<file path="src/rtl/uart_pkg.sv">
// Shared definitions for the UART blocks: parity modes, FSM states and frame sizing.
package uart_pkg;

    localparam int unsigned PARITY_NONE = 0;
    localparam int unsigned PARITY_ODD  = 1;
    localparam int unsigned PARITY_EVEN = 2;

    typedef enum logic [2:0] {
        StIdle,
        StStart,
        StData,
        StParity,
        StStop
    } uart_state_e;

    // Total bits on the line for one frame, start bit included.
    function automatic int unsigned frame_bits(int unsigned data_bits, int unsigned parity,
                                               int unsigned stop_bits);
        int unsigned par_bits;
        par_bits = (parity != PARITY_NONE) ? 32'd1 : 32'd0;
        return 32'd1 + data_bits + par_bits + stop_bits;
    endfunction

endpackage

</file>
<file path="src/rtl/uart_baud_gen.sv">
// Bit-period timer: counts CLKS_PER_BIT cycles and flags the last cycle of each bit.
module uart_baud_gen #(
    parameter int unsigned CLKS_PER_BIT = 103
) (
    input  logic CLKIN,
    input  logic RESET,
    input  logic CLEAR,
    output logic BIT_DONE
);

    localparam int unsigned CntW = $clog2(CLKS_PER_BIT);
    localparam logic [CntW-1:0] CntMax = CntW'(CLKS_PER_BIT - 1);

    logic [CntW-1:0] cnt_q, cnt_d;

    always_comb begin
        cnt_d = cnt_q + CntW'(1);
        if (CLEAR || (cnt_q == CntMax)) begin
            cnt_d = '0;
        end
    end

    always_ff @(posedge CLKIN) begin
        if (RESET) begin
            cnt_q <= '0;
        end else begin
            cnt_q <= cnt_d;
        end
    end

    assign BIT_DONE = (cnt_q == CntMax);

endmodule

</file>
<file path="src/rtl/uart_tx.sv">
// UART transmitter: valid/ready word input, one-word holding buffer, configurable
// data width, parity and stop bits, LSB-first serialisation onto a registered TX line.
module uart_tx
    import uart_pkg::*;
#(
    parameter int unsigned CLKS_PER_BIT = 103,
    parameter int unsigned DATA_BITS    = 8,
    parameter int unsigned PARITY       = 0,
    parameter int unsigned STOP_BITS    = 1
) (
    input  logic                 CLKIN,
    input  logic                 RESET,
    input  logic [DATA_BITS-1:0] DATA,
    input  logic                 VALID,
    output logic                 READY,
    output logic                 TX,
    output logic                 BUSY
);

    if (CLKS_PER_BIT < 2 || CLKS_PER_BIT > 65535) begin : g_bad_clks_per_bit
        $fatal(1, "uart_tx: CLKS_PER_BIT must be in 2..65535");
    end
    if (DATA_BITS < 5 || DATA_BITS > 9) begin : g_bad_data_bits
        $fatal(1, "uart_tx: DATA_BITS must be in 5..9");
    end
    if (PARITY > PARITY_EVEN) begin : g_bad_parity
        $fatal(1, "uart_tx: PARITY must be 0, 1 or 2");
    end
    if (STOP_BITS < 1 || STOP_BITS > 2) begin : g_bad_stop_bits
        $fatal(1, "uart_tx: STOP_BITS must be 1 or 2");
    end

    localparam logic [3:0] LastData = 4'(DATA_BITS - 1);
    localparam logic [3:0] LastStop = 4'(STOP_BITS - 1);

    uart_state_e          state_q;
    logic [DATA_BITS-1:0] shift_q;
    logic [DATA_BITS-1:0] hold_q;
    logic                 hold_full_q;
    logic [3:0]           bit_cnt_q;
    logic                 par_q;
    logic                 tx_q;

    logic bit_done;
    logic accept;
    logic frame_end;
    logic baud_clear;

    assign accept     = VALID && !hold_full_q;
    assign frame_end  = (state_q == StStop) && bit_done && (bit_cnt_q == LastStop);
    // Holding the counter at zero while idle makes every frame start phase-aligned.
    assign baud_clear = (state_q == StIdle);

    uart_baud_gen #(
        .CLKS_PER_BIT(CLKS_PER_BIT)
    ) u_baud_gen (
        .CLKIN   (CLKIN),
        .RESET   (RESET),
        .CLEAR   (baud_clear),
        .BIT_DONE(bit_done)
    );

    always_ff @(posedge CLKIN) begin
        if (RESET) begin
            state_q     <= StIdle;
            shift_q     <= '0;
            hold_q      <= '0;
            hold_full_q <= 1'b0;
            bit_cnt_q   <= '0;
            par_q       <= 1'b0;
            tx_q        <= 1'b1;
        end else begin
            // A word accepted mid-frame waits in the buffer, unless the frame is ending now.
            if (accept && (state_q != StIdle) && !frame_end) begin
                hold_q      <= DATA;
                hold_full_q <= 1'b1;
            end

            unique case (state_q)
                StIdle: begin
                    if (accept) begin
                        shift_q <= DATA;
                        par_q   <= 1'b0;
                        tx_q    <= 1'b0;
                        state_q <= StStart;
                    end
                end

                StStart: begin
                    if (bit_done) begin
                        tx_q      <= shift_q[0];
                        par_q     <= par_q ^ shift_q[0];
                        shift_q   <= shift_q >> 1;
                        bit_cnt_q <= '0;
                        state_q   <= StData;
                    end
                end

                StData: begin
                    if (bit_done) begin
                        if (bit_cnt_q == LastData) begin
                            bit_cnt_q <= '0;
                            if (PARITY != PARITY_NONE) begin
                                tx_q    <= (PARITY == PARITY_ODD) ? ~par_q : par_q;
                                state_q <= StParity;
                            end else begin
                                tx_q    <= 1'b1;
                                state_q <= StStop;
                            end
                        end else begin
                            tx_q      <= shift_q[0];
                            par_q     <= par_q ^ shift_q[0];
                            shift_q   <= shift_q >> 1;
                            bit_cnt_q <= bit_cnt_q + 4'd1;
                        end
                    end
                end

                StParity: begin
                    if (bit_done) begin
                        tx_q      <= 1'b1;
                        bit_cnt_q <= '0;
                        state_q   <= StStop;
                    end
                end

                StStop: begin
                    if (bit_done) begin
                        if (bit_cnt_q == LastStop) begin
                            bit_cnt_q <= '0;
                            if (hold_full_q) begin
                                shift_q     <= hold_q;
                                hold_full_q <= 1'b0;
                                par_q       <= 1'b0;
                                tx_q        <= 1'b0;
                                state_q     <= StStart;
                            end else if (accept) begin
                                shift_q <= DATA;
                                par_q   <= 1'b0;
                                tx_q    <= 1'b0;
                                state_q <= StStart;
                            end else begin
                                tx_q    <= 1'b1;
                                state_q <= StIdle;
                            end
                        end else begin
                            bit_cnt_q <= bit_cnt_q + 4'd1;
                        end
                    end
                end

                default: begin
                    tx_q    <= 1'b1;
                    state_q <= StIdle;
                end
            endcase
        end
    end

    assign READY = !hold_full_q;
    assign TX    = tx_q;
    assign BUSY  = (state_q != StIdle) || hold_full_q;

endmodule

</file>
<file path="config.mk">
export PLATFORM = asap7
export DESIGN_NAME = uart_tx
export DESIGN_NICKNAME = d
export VERILOG_FILES = /design/src/rtl/uart_pkg.sv /design/src/rtl/uart_baud_gen.sv /design/src/rtl/uart_tx.sv
export SDC_FILE = /design/constraint.sdc
export NUM_CORES = 1
export LEC_CHECK = 0
export CORE_MARGIN = 3
export CORE_UTILIZATION = 61
export CORNER = WC
export CTS_BUF_LIST = BUFx8_ASAP7_75t_R
export CTS_CLUSTER_DIAMETER = 15
export CTS_CLUSTER_SIZE = 25
export DETAILED_ROUTE_END_ITERATION = 10
export DONT_BUFFER_PORTS = 1
export PLACE_DENSITY_LB_ADDON = 0.08
export SYNTH_ARGS = -nofsm -noshare
export SYNTH_HDL_FRONTEND = slang
export SYNTH_HIERARCHICAL = 1
export SYNTH_MINIMUM_KEEP_SIZE = 0
export SYNTH_SLANG_ARGS = --single-unit
</file>
<file path="constraint.sdc">
# times in ps, capacitances in fF
create_clock -name CLKIN -period 570 [get_ports CLKIN]
set_input_delay 114 -clock CLKIN [delete_from_list [all_inputs] [get_ports CLKIN]]
set_output_delay 114 -clock CLKIN [all_outputs]
set_load 3 [all_outputs]
</file>
Word level (Yosys, flattened, before mapping)
Index checks and enable logic that the tools add are counted.
- mux-type cells: 39
- eq/ne operators: 15
- reductions and logical operators: 20
- $add $sub $neg: 2
- bitwise operators: 0
- div/mod/pow operators: 0
- multiply operators: 0
- shift operators: 0
- order comparisons: 0
- operators with widths (operator ; count):
    8-bit 2-to-1 mux ; 7
    8-bit one-hot mux with 4 select lines ; 1
    3-bit 2-to-1 mux ; 7
    4-bit 2-to-1 mux ; 5
    1-bit 2-to-1 mux ; 16
    3-bit one-hot mux with 5 select lines ; 1
    2-bit inequality test (second input constant) ; 7
    4-bit one-hot mux with 3 select lines ; 1
    6-bit AND reduction ; 2
    7-bit by 1-bit adder with 7-bit output (second input constant) ; 1
    7-bit == test (second input constant) ; 1
    7-bit AND reduction ; 1
    3-bit by 2-bit == test with 1-bit output (second input constant) ; 2
    3-bit nonzero test ; 2
    1-bit logical AND ; 5
    1-bit one-hot mux with 5 select lines ; 1
    4-bit by 1-bit adder with 4-bit output (second input constant) ; 1
    4-bit by 3-bit == test with 1-bit output (second input constant) ; 1
    4-bit zero test ; 1
    2-bit by 1-bit inequality test with 1-bit output (second input constant) ; 2
    4-bit AND reduction ; 1
    4-bit nonzero test ; 1
    2-bit OR reduction ; 2
    3-bit by 1-bit == test with 1-bit output (second input constant) ; 1
    other kinds (4) ; 6
- bits in latches: 0
- bits in writable memories: 0
- memory bits (read-only): 0
- input bits: 11
- bits in registers: 32
- memories kept: 0

Logic depth before layout (Yosys ltp)
Gate-level depths: netlist (run 1).
- depth in word-level cells: 10
- mapped depth: 11
- gate-level depth less buffers: 8

Cells and area by module
The synthesis (run 1) kept the hierarchy.
- modules (own cells, without submodules) (module ; times used ; sequential area each (um^2) ; area an instance (um^2) ; cells each):
    uart_tx ; 1 ; 7.290 ; 24.378 ; 186
    uart_baud_gen ; 1 ; 2.041 ; 4.461 ; 32

Worst setup path before layout (run 1)
Ideal clock, no wire load.
- path type: register -> register
- start: reg u_baud_gen.cnt_q[0]
- end: reg hold_q[2]
- path slack: 61.5 ps
- cell stages (with the launch flop): 12
- period minus slack after synthesis: 508.5 ps
- data arrival time: 500.6 ps
- library setup time: 7.9 ps
- path through: DFFHQNx1 > INVx1 > OR5x1 > NOR2x1 > AND5x2 > OR2x2 > AO21x1 > BUFx6f > BUFx12f > NAND2x1 > OA211x2 > BUFx6f
- word-level cells in the longest chain between the ends: 5
- ends and longest elaborated chain (item ; line ; source):
    start, declared ; uart_baud_gen.sv:14 ; logic [CntW-1:0] cnt_q, cnt_d;
    start signal, assigned ; uart_baud_gen.sv:27 ; cnt_q <= cnt_d;
    7-bit == test ; uart_baud_gen.sv:31 ; assign BIT_DONE = (cnt_q == CntMax);
    named net bit_done ; uart_tx.sv:44 ; logic bit_done;
    1-bit logical AND (2 in series) ; uart_tx.sv:50 ; assign frame_end = (state_q == StStop) && bit_done && (bit_cnt_q == LastStop);
    1-bit zero test ; uart_tx.sv:74 ; if (accept && (state_q != StIdle) && !frame_end) begin
    1-bit logical AND ; uart_tx.sv:74 ;
    end signal, assigned ; uart_tx.sv:67 ; hold_q <= '0;
    end signal, assigned ; uart_tx.sv:75 ; hold_q <= DATA;
    end, declared ; uart_tx.sv:38 ; logic [DATA_BITS-1:0] hold_q;
The timed path passes the listed nets, and every way through them passes these cells.
A chain may end at the register's enable or synchronous reset.

Final worst setup path (run 1)
- start: reg u_baud_gen.cnt_q[4]
- end: reg shift_q[1]
- word-level cells in the longest chain between the ends: 3
- elaborated cells between the ends (all ways): 5
- classes of those cells: eq/ne (4); reduce/logical (1)
- ends and longest elaborated chain (item ; line ; source):
    7-bit == test (*) ; uart_baud_gen.sv:31 ;
    named net bit_done ; uart_tx.sv:44 ;
    2-bit inequality test (no source line) ; n/a ;
    6-bit AND reduction (no source line) (*) ; n/a ;
    end signal, assigned ; uart_tx.sv:93 ; shift_q <= shift_q >> 1;
    end signal, assigned ; uart_tx.sv:113 ; shift_q <= shift_q >> 1;
    end signal, assigned ; uart_tx.sv:132 ; shift_q <= hold_q;
    end, declared ; uart_tx.sv:37 ; logic [DATA_BITS-1:0] shift_q;
Mark *: on every way through the listed nets, which the timed path passes. The rest lies on a longest branch.

==> impl_metrics.yaml, run 1 <==
timing:
  slew_headroom_pct: 34.1
  setup_viol_count_final: 0
  setup_slack_ps: 43.8
  skew_ps: 3.42
  max_slew.worst_pin.slew_ps: 211
  hold_slack_ps: 36.8
  hold_viol_final: 0
  period_needed_ps: 526
  drv_slew: 0
  final.setup.tns_ps: 0
  finalCritPeriodShare_pct: 92.3
  fmax_mhz: 1900
  rsz0062_at_grt: "no"
synthesis:
  synth-seq-cells: 32
  syn_inst: 218
  synth-simple-area-share_pct: 22.5
  synth_ff_type: "DFFHQNx1"
  synth_adder_area_share_pct: 0
  async_flop_share_pct: 0
  ys_top_cells_by_count: "DFFHQNx1, NAND2x1, AO21x1, NOR2x1, OA211x2"
  synth_comb_area_leader: "compound AO/OA/AOI/OAI gates"
  synth_area_leader_cell: "DFFHQNx1"
  synth_nets: 229
  yosysWarningCount: 33
  synth_area_um2: 28.8
  yosysMostFrequentCell: "DFFHQNx1"
  synth.top_cell.area_share_pct: 32.4
  synth_compound_area_share_pct: 31.9
  synth_area_per_cell_um2: 0.132
  yosysSeqAreaShare_pct: 32.4
  synth.distinct_cells: 34
  yosys.area_share.xor_xnor_pct: 2.22
  synth.area.top_cells: "DFFHQNx1, OA211x2, AOI211x1, NAND2x1, OA21x2"
place:
  place_congestion: 0.502
  dp.cells: 247
  dp_hpwl_um: 355
  dpl_worst_slack_ps: 47.9
  post_dp_cell_area_um2: 28.0
  portBuffers: 0
outcome:
  status: "finished clean"
critical_path:
  timing.rr.start: "u_baud_gen/cnt_q[4]"
  critPathBufInv: 2
  cp-end-kind: "flop"
  r2r_setup_slack_ps: 44
  crit_fanout: 11
  max_stage_delay_ps: 93
  worstPathCellList: "INVx1 > OR5x1 > NOR2x1 > BUFx2 > OA21x2 > AO21x1 > AO32x1 > OA211x2 > AOI211x1"
  r2r-end: "shift_q[1]"
  crit_end: "shift_q[1]"
  required_ps: 611
  arrival_ps: 567
  cp-startpoint: "u_baud_gen/cnt_q[4]"
  slowest_stage: "DFFHQNx1"
  ff2ff_path_depth: 9
  path_delay_family: "compound AO/OA/AOI/OAI gates"
  cp.depth: 9
  crit_type: "flop to flop"
  start_kind: "flop"
global_routing:
  grt_pass1_vias: 1757
  m4_usage_pct: 1.92
  m3_usage_pct: 6.71
  grt_use_m2_pct: 7.40
  grt-ovfl-total: 0
  grt_max_degree: 21
  grt_use_total_pct: 3.65
  grt_pass1_wl_um: 789
  top_usage_layer: "M2"
clocking:
  ctsResizeCount: 0
  htree_num_levels: 2
  cts-root-buf: "BUFx8"
  clkSinkCount: 32
  clock_path_buffers: 2
  hold_buffers: 0
  numCtsBuffers: 5
  clkLatencyLatePin_ps: 67
  cts_tree: "built"
  cts_setup_buffers: 0
  clk_pin_slew_worst_paths_ps: 22
finish:
  diodes: 0
  area_growth_pct: 0.709
  drive_gt1_share_pct: 33.8
  fin_nets: 217
  fin_area_um2: 29.0
  fin_cells: 255
  final_util_pct: 65.9
routing:
  routed_wl_um: 493
  via_per_inst: 7.37
  detail_route.first_pass.iterations: 3
  ant_nets: 0
  vias: 1880
  drt_iter0_markers: 110
  wire_per_inst_um: 1.93
  drc: 0
power:
  p_leak_nw: 348
  finalPower_uw: 153
  p_per_area_nw_per_um2: 5280
  peakVddDrop_mv: 1.57
hold_path:
  min_path_cells: 1
  min_path_type: "input pin to flop"
  hold_path.startpoint: "RESET"
die:
  die-area_um2: 166
  fp.coreArea_um2: 44.1
  fp.dieW_um: 12.9
  fp-row-count: 24
  io_pins: 14
  fp.dieH_um: 12.9
  start_util_pct: 65.4
run:
  maxCapViolCount: 0
layout by cell type (no fill, tap or decap), types with 2 or more instances in the layout:
| cell | count |
|---|---|
| AND5x1 | 2 |
| OR2x2 | 3 |
| INVx2 | 2 |
| AND2x4 | 2 |
| INVx1 | 14 |
| OA211x2 | 16 |
| XOR2x2 | 3 |
| BUFx8 | 5 |
| NAND2x1 | 18 |
| NOR2x1 | 16 |
| OA21x2 | 15 |
| AOI21x1 | 4 |
| AND4x1 | 2 |
| AOI211x1 | 9 |
| AND3x1 | 5 |
| OA22x2 | 8 |
| OAI21x1 | 4 |
| DFFHQNx1 | 32 |
| OR5x1 | 2 |
| AO32x1 | 5 |
| AND2x2 | 7 |
| AO21x1 | 16 |
| OR3x1 | 5 |
| BUFx2 | 4 |
how the worst min path moves through the flow:
stage	slack (ps)	end
CTS	37	shift_q[4]
detailed placement	90	shift_q[2]
global route	35	shift_q[3]
finish	37	shift_q[4]
global placement	90	shift_q[2]
floorplan	88	shift_q[1]
sequential cells by signal, summed over array words and instances (netlist names):
name	flops
state_q	3
TX	1
shift_q	8
bit_cnt_q	4
hold_q	8
hold_full_q	1
u_baud_gen/cnt_q	7
layout make-up:
class                   count  area [um^2]
clock buffers               5        0.875
clock inverters             3        0.175
fillers                   235         15.0
inverters                  14        0.627
multi-input cells         149         16.3
flip-flops and latches     32         9.33
well taps                  48         1.40
repair buffers              4        0.292
logic make-up after synthesis:
group	count (synthesis)
AND/OR/NAND/NOR	67
XOR/XNOR	4
flip-flops	32
buffers and inverters	37
AO/OA/AOI/OAI	78
power breakdown:
part / leakage (nW) / switching [mW] / internal, mW
Sequential: 85.4 / 0.00679 / 0.0631
Combinational: 244 / 0.0190 / 0.0208
Clock: 18.6 / 0.0188 / 0.0244
Total: 348 / 0.0445 / 0.108
worst register-to-register path, delay by kind of cell, from the launching register on:
family	cells	stage delay, ps
AND/OR/NAND/NOR	2	69
buffers and inverters	2	82
AO/OA/AOI/OAI	5	257
flip-flops	1	93
per-layer routing:
layer  part of all wire [%]  wire length, um
M4                      8.7               43
M5                      6.3               31
M7                        0                0
M3                       47              233
M2                       38              185
M6                        0                0
Power figures use the tool's default switching activity.
==> run 2, diff against run 1 <==
GPL_TIMING_DRIVEN = 0   (was unset)
HOLD_SLACK_MARGIN = 15.0   (was unset)
==> run 2 against run 1 <==
  * Die area did not move
  * Sequential share of layout area fell by 2.3 points
  * Flip-flop and latch count did not move
  * Largest power group unchanged
  * First-iteration DRC count fell by 56%
  * Critical path depth rose by 2
  * Largest cell class unchanged
  * Critical path type unchanged
  * Combinational power rose by 19%
  * Non-clock buffer count rose by 19
  * Clock power rose by 5.6%
  * Power rose by 5.7%
  * Worst hold slack improved by 20 ps
  * Cell area rose by 7.9%
  * Register-to-register slack got worse by 18 ps
==> impl_metrics.yaml, run 2 (synthesis gave the netlist of run 1 again) <==
place:
  dp_hpwl_um: 398
  portBuffers: 0
  place_congestion: 0.503
finish:
  fin_nets: 236
  layout_common_cells: "DFFHQNx1, NAND2x1, AO21x1, OA211x2, NOR2x1"
  diodes: 0
  regArea_um2: 9.33
  area_growth_pct: 8.65
  top_regs: "hold_q (8), shift_q (8), u_baud_gen/cnt_q (7)"
  fillers: 225
  drive_gt1_share_pct: 39.8
  final_common_cell: "DFFHQNx1"
  final_util_pct: 71.1
  multi_input_area_um2: 16.3
clocking:
  htree_num_levels: 2
  cts_setup_buffers: 0
  clkLatencyLatePin_ps: 68
  clock_path_buffers: 2
  cts-root-buf: "BUFx8"
  numCtsBuffers: 5
  cts_tree: "built"
  hold_buffers: 0
  clkSinkCount: 32
  ctsResizeCount: 0
  clk_pin_slew_worst_paths_ps: 23
die:
  fp.dieW_um: 12.9
  start_util_pct: 65.4
  fp.dieH_um: 12.9
  die-area_um2: 166
  fp.coreArea_um2: 44.1
  io_pins: 14
  fp-row-count: 24
routing:
  vias: 1985
  m3_length_um: 261
  via_per_inst: 7.24
  drc: 0
  wire_per_inst_um: 1.96
  wl_m4_um: 55
  ant_nets: 0
  wl_m2_um: 196
  detail_route.first_pass.iterations: 4
  routed_wl_um: 538
  drt_iter0_markers: 48
outcome:
  status: "finished clean"
critical_path:
  r2r-end: "hold_q[3]"
  start_kind: "flop"
  crit_fanout: 10
  timing.rr.start: "u_baud_gen/cnt_q[0]"
  r2r_setup_slack_ps: 26
  path_delay_family: "simple AND/OR/NAND/NOR gates"
  worstPathCellList: "INVx1 > OR5x1 > NOR2x1 > AND5x2 > OR2x2 > AO21x1 > BUFx6f > BUFx12f > NAND2x1 > OA211x2 > BUFx6f"
  critPathBufInv: 4
  slowest_stage: "DFFHQNx1"
  crit_type: "flop to flop"
  crit_path_frequent_cell: "BUFx6f"
  cp-end-kind: "flop"
  max_stage_delay_ps: 106
  arrival_ps: 608
  required_ps: 634
  ff2ff_path_depth: 11
global_routing:
  grt_max_degree: 12
  grt_pass1_vias: 1858
  grt_pass1_wl_um: 869
  grt_use_total_pct: 3.98
  grt-ovfl-total: 0
hold_path:
  min_path_cells: 2
  hold_path.startpoint: "RESET"
  holdPathEnd: "shift_q[7]"
  min_path_type: "input pin to flop"
timing:
  max_slew.worst_pin.slew_ps: 145
  drv_slew: 0
  slew_headroom_pct: 54.6
  hold_viol_final: 0
  setup_viol_count_final: 0
  final.setup.tns_ps: 0
  skew_ps: 3.17
  period_needed_ps: 544
  fmax_mhz: 1840
  rsz0062_at_grt: "no"
  finalCritPeriodShare_pct: 95.4
power:
  power_frac_seq_pct: 42.5
  p_leak_nw: 412
  p_per_area_nw_per_um2: 5170
  pwr-share-clk_pct: 28.1
  p_sw_uw: 48.5
  peakVddDrop_mv: 1.26
  p_int_uw: 113
  swShare_pct: 29.9
  power_frac_comb_pct: 29.4
run:
  maxCapViolCount: 0
run 2: cell count changes in the layout (fill, tap and decap cells not counted), moves of 2 or more:
cell | previous run | this run
BUFx12f | 0 | 2
BUFx6f | 0 | 5
BUFx4f | 0 | 2
BUFx2 | 4 | 12
BUFx3 | 0 | 2
run 2: layout make-up:
| cell class | count | area share (%) |
|---|---|---|
| Buffer | 23 | 8.10 |
| Clock buffer | 5 | 2.79 |
| Clock inverter | 3 | 0.698 |
| Inverter | 14 | 2.00 |
| Multi-Input combinational cell | 149 | 52.2 |
| Sequential cell | 32 | 29.8 |
| Tap cell | 48 | 4.47 |
run 2: metal layers:
layer	vias to the layer above	track usage (%)	share of wire, %
M2	1062	8.39	36
M3	116	7.68	49
M6	0	0	0
M1	786	-	-
M4	21	1.80	10
M5	0	1.44	4.6
M7	-	0	0
run 2: worst max path at each step:
| stage | from | to | slack, ps | cells past startpoint |
|---|---|---|---|---|
| 2_1_floorplan | u_baud_gen/cnt_q[0] | hold_q[2] | 61 | 11 |
| 6_report | u_baud_gen/cnt_q[0] | hold_q[3] | 26 | 11 |
| 3_5_place_dp | u_baud_gen/cnt_q[0] | hold_q[3] | 34 | 11 |
| 5_1_grt | u_baud_gen/cnt_q[0] | hold_q[2] | 16 | 11 |
| 3_3_place_gp | u_baud_gen/cnt_q[0] | hold_q[3] | 38 | 11 |
| 4_1_cts | u_baud_gen/cnt_q[0] | hold_q[3] | 30 | 11 |
run 2: per-stage QoR:
step	worst slack, ps	hold slack (ps)	instances	power, mW	cell area (um^2)
floorplan	61.5	87.6	218	0.113	28.8
global placement	38.0	90.4	266	0.117	30.2
detailed placement	34.0	92.4	266	0.118	30.2
CTS	30.2	56.1	274	0.162	31.3
global route	15.6	54.8	274	0.166	31.3
finish	26.3	56.4	274	0.162	31.3
run 2: power groups by stage:
stage | logic [mW] | clock network [mW] | registers, mW
floorplan | 0.0430 | 0 | 0.0696
global placement | 0.0466 | 0 | 0.0702
detailed placement | 0.0473 | 0 | 0.0704
CTS | 0.0475 | 0.0455 | 0.0687
global route | 0.0498 | 0.0472 | 0.0690
finish | 0.0476 | 0.0456 | 0.0687
==> run 3, diff against run 2 <==
CORE_MARGIN = 1   (was 3)
==> run 3 against run 2 <==
  * Count of clock-buffer cells in the layout unchanged
  * Flip-flop and latch count stayed put
  * Clock skew rose by 0.14 ps
  * Worst hold slack better by 0.22 ps
  * Via count did not move
  * Die area is 52% lower
==> impl_metrics.yaml, run 3 (synthesis gave the netlist of run 1 again) <==
global_routing:
  grt_use_total_pct: 8.46
  grt-ovfl-total: 0
  grt_pass1_vias: 1851
  grt_max_degree: 11
  grt_pass1_wl_um: 850
critical_path:
  start_kind: "flop"
  timing.rr.start: "u_baud_gen/cnt_q[0]"
  crit_fanout: 10
  r2r_setup_slack_ps: 27
  cp-end-kind: "flop"
  r2r-end: "hold_q[3]"
  crit_type: "flop to flop"
  required_ps: 634
  arrival_ps: 607
  ff2ff_path_depth: 11
timing:
  fmax_mhz: 1840
  setup_slack_ps: 27.3
  hold_slack_ps: 56.6
  hold_viol_final: 0
  drv_slew: 0
  skew_ps: 3.31
  final.setup.tns_ps: 0
  slew_headroom_pct: 55.6
  rsz0062_at_grt: "no"
  max_slew.worst_pin.slew_ps: 142
  period_needed_ps: 543
  setup_viol_count_final: 0
  finalCritPeriodShare_pct: 95.2
routing:
  drc: 0
  ant_nets: 0
  routed_wl_um: 507
  wire_per_inst_um: 1.84
  detail_route.first_pass.iterations: 4
  wl_m4_um: 52
  m3_length_um: 239
  vias: 1985
  wl_m2_um: 202
  via_per_inst: 7.19
  drt_iter0_markers: 92
die:
  fp.coreArea_um2: 45.9
  fp-row-count: 25
  fp.dieH_um: 8.88
  start_util_pct: 62.8
  fp.dieW_um: 8.88
  die-area_um2: 78.8
  io_pins: 14
place:
  dpl_worst_slack_ps: 33.8
  dp.cells: 268
  post_dp_cell_area_um2: 30.3
  dp_hpwl_um: 362
  portBuffers: 0
  place_congestion: 0.519
clocking:
  cts_tree: "built"
  cts-root-buf: "BUFx8"
  clkLatencyLatePin_ps: 67
  htree_num_levels: 2
  cts_setup_buffers: 0
  clock_path_buffers: 2
  clk_pin_slew_worst_paths_ps: 22
  numCtsBuffers: 5
  ctsResizeCount: 0
  clkSinkCount: 32
  hold_buffers: 0
finish:
  fin_nets: 236
  final_common_cell: "DFFHQNx1"
  top_regs: "hold_q (8), shift_q (8), u_baud_gen/cnt_q (7)"
  drive_gt1_share_pct: 39.4
  fin_area_um2: 31.3
  layout_common_cells: "DFFHQNx1, NAND2x1, AO21x1, OA211x2, NOR2x1"
  diodes: 0
  fin_cells: 276
  area_growth_pct: 8.70
  final_util_pct: 68.3
  multi_input_area_um2: 16.3
  fillers: 254
  regArea_um2: 9.33
power:
  p_per_area_nw_per_um2: 5110
  peakVddDrop_mv: 1.34
  finalPower_uw: 160
  p_leak_nw: 411
outcome:
  status: "finished clean"
hold_path:
  min_path_cells: 2
  holdPathEnd: "shift_q[7]"
  min_path_type: "input pin to flop"
  hold_path.startpoint: "RESET"
run:
  maxCapViolCount: 0
==> run 3: cell count changes in the layout (fill, tap and decap cells not counted) <==
cell   change
INVx3      +1
INVx5      -1
INVx2      -1
INVx1      +1
==> run 3: cell type report <==
type | count | share of cell area (%)
tap | 50 | 4.65
clock inverter | 3 | 0.558
clock buffer | 5 | 2.79
sequential | 32 | 29.8
inverter | 14 | 2.00
multi-input combinational | 149 | 52.1
buffer | 23 | 8.09
==> run 3: critical path: stages, from the launching register on <==
cell and delay [ps]:
DFFHQNx1 105, INVx1 22, OR5x1 83, NOR2x1 35, AND5x2 69, OR2x2 32
AO21x1 30, BUFx6f 34, BUFx12f 30, NAND2x1 12, OA211x2 55, BUFx6f 27
==> run 3: worst max-delay path by stage <==
stage | start | to | slack (ps) | cells after the start
after detailed placement | u_baud_gen/cnt_q[0] | hold_q[3] | 34 | 11
final | u_baud_gen/cnt_q[0] | hold_q[3] | 27 | 11
after floorplan | u_baud_gen/cnt_q[0] | hold_q[2] | 61 | 11
after global routing | u_baud_gen/cnt_q[0] | hold_q[3] | 12 | 11
after CTS | u_baud_gen/cnt_q[0] | hold_q[3] | 29 | 11
after global placement | u_baud_gen/cnt_q[0] | hold_q[2] | 37 | 11
==> run 3: layer usage <==
metal,track usage (%),up-vias,share of wire (%)
M1,-,786,-
M2,20.0,1074,40
M3,15.9,113,47
M4,2.85,12,10
M5,2.44,0,2.6
M6,0,0,0
M7,0,-,0
==> run 3: power by group <==
part	internal, mW	switching, mW
combinational	0.0250	0.0221
clock	0.0245	0.0196
sequential	0.0630	0.00552
total	0.113	0.0472
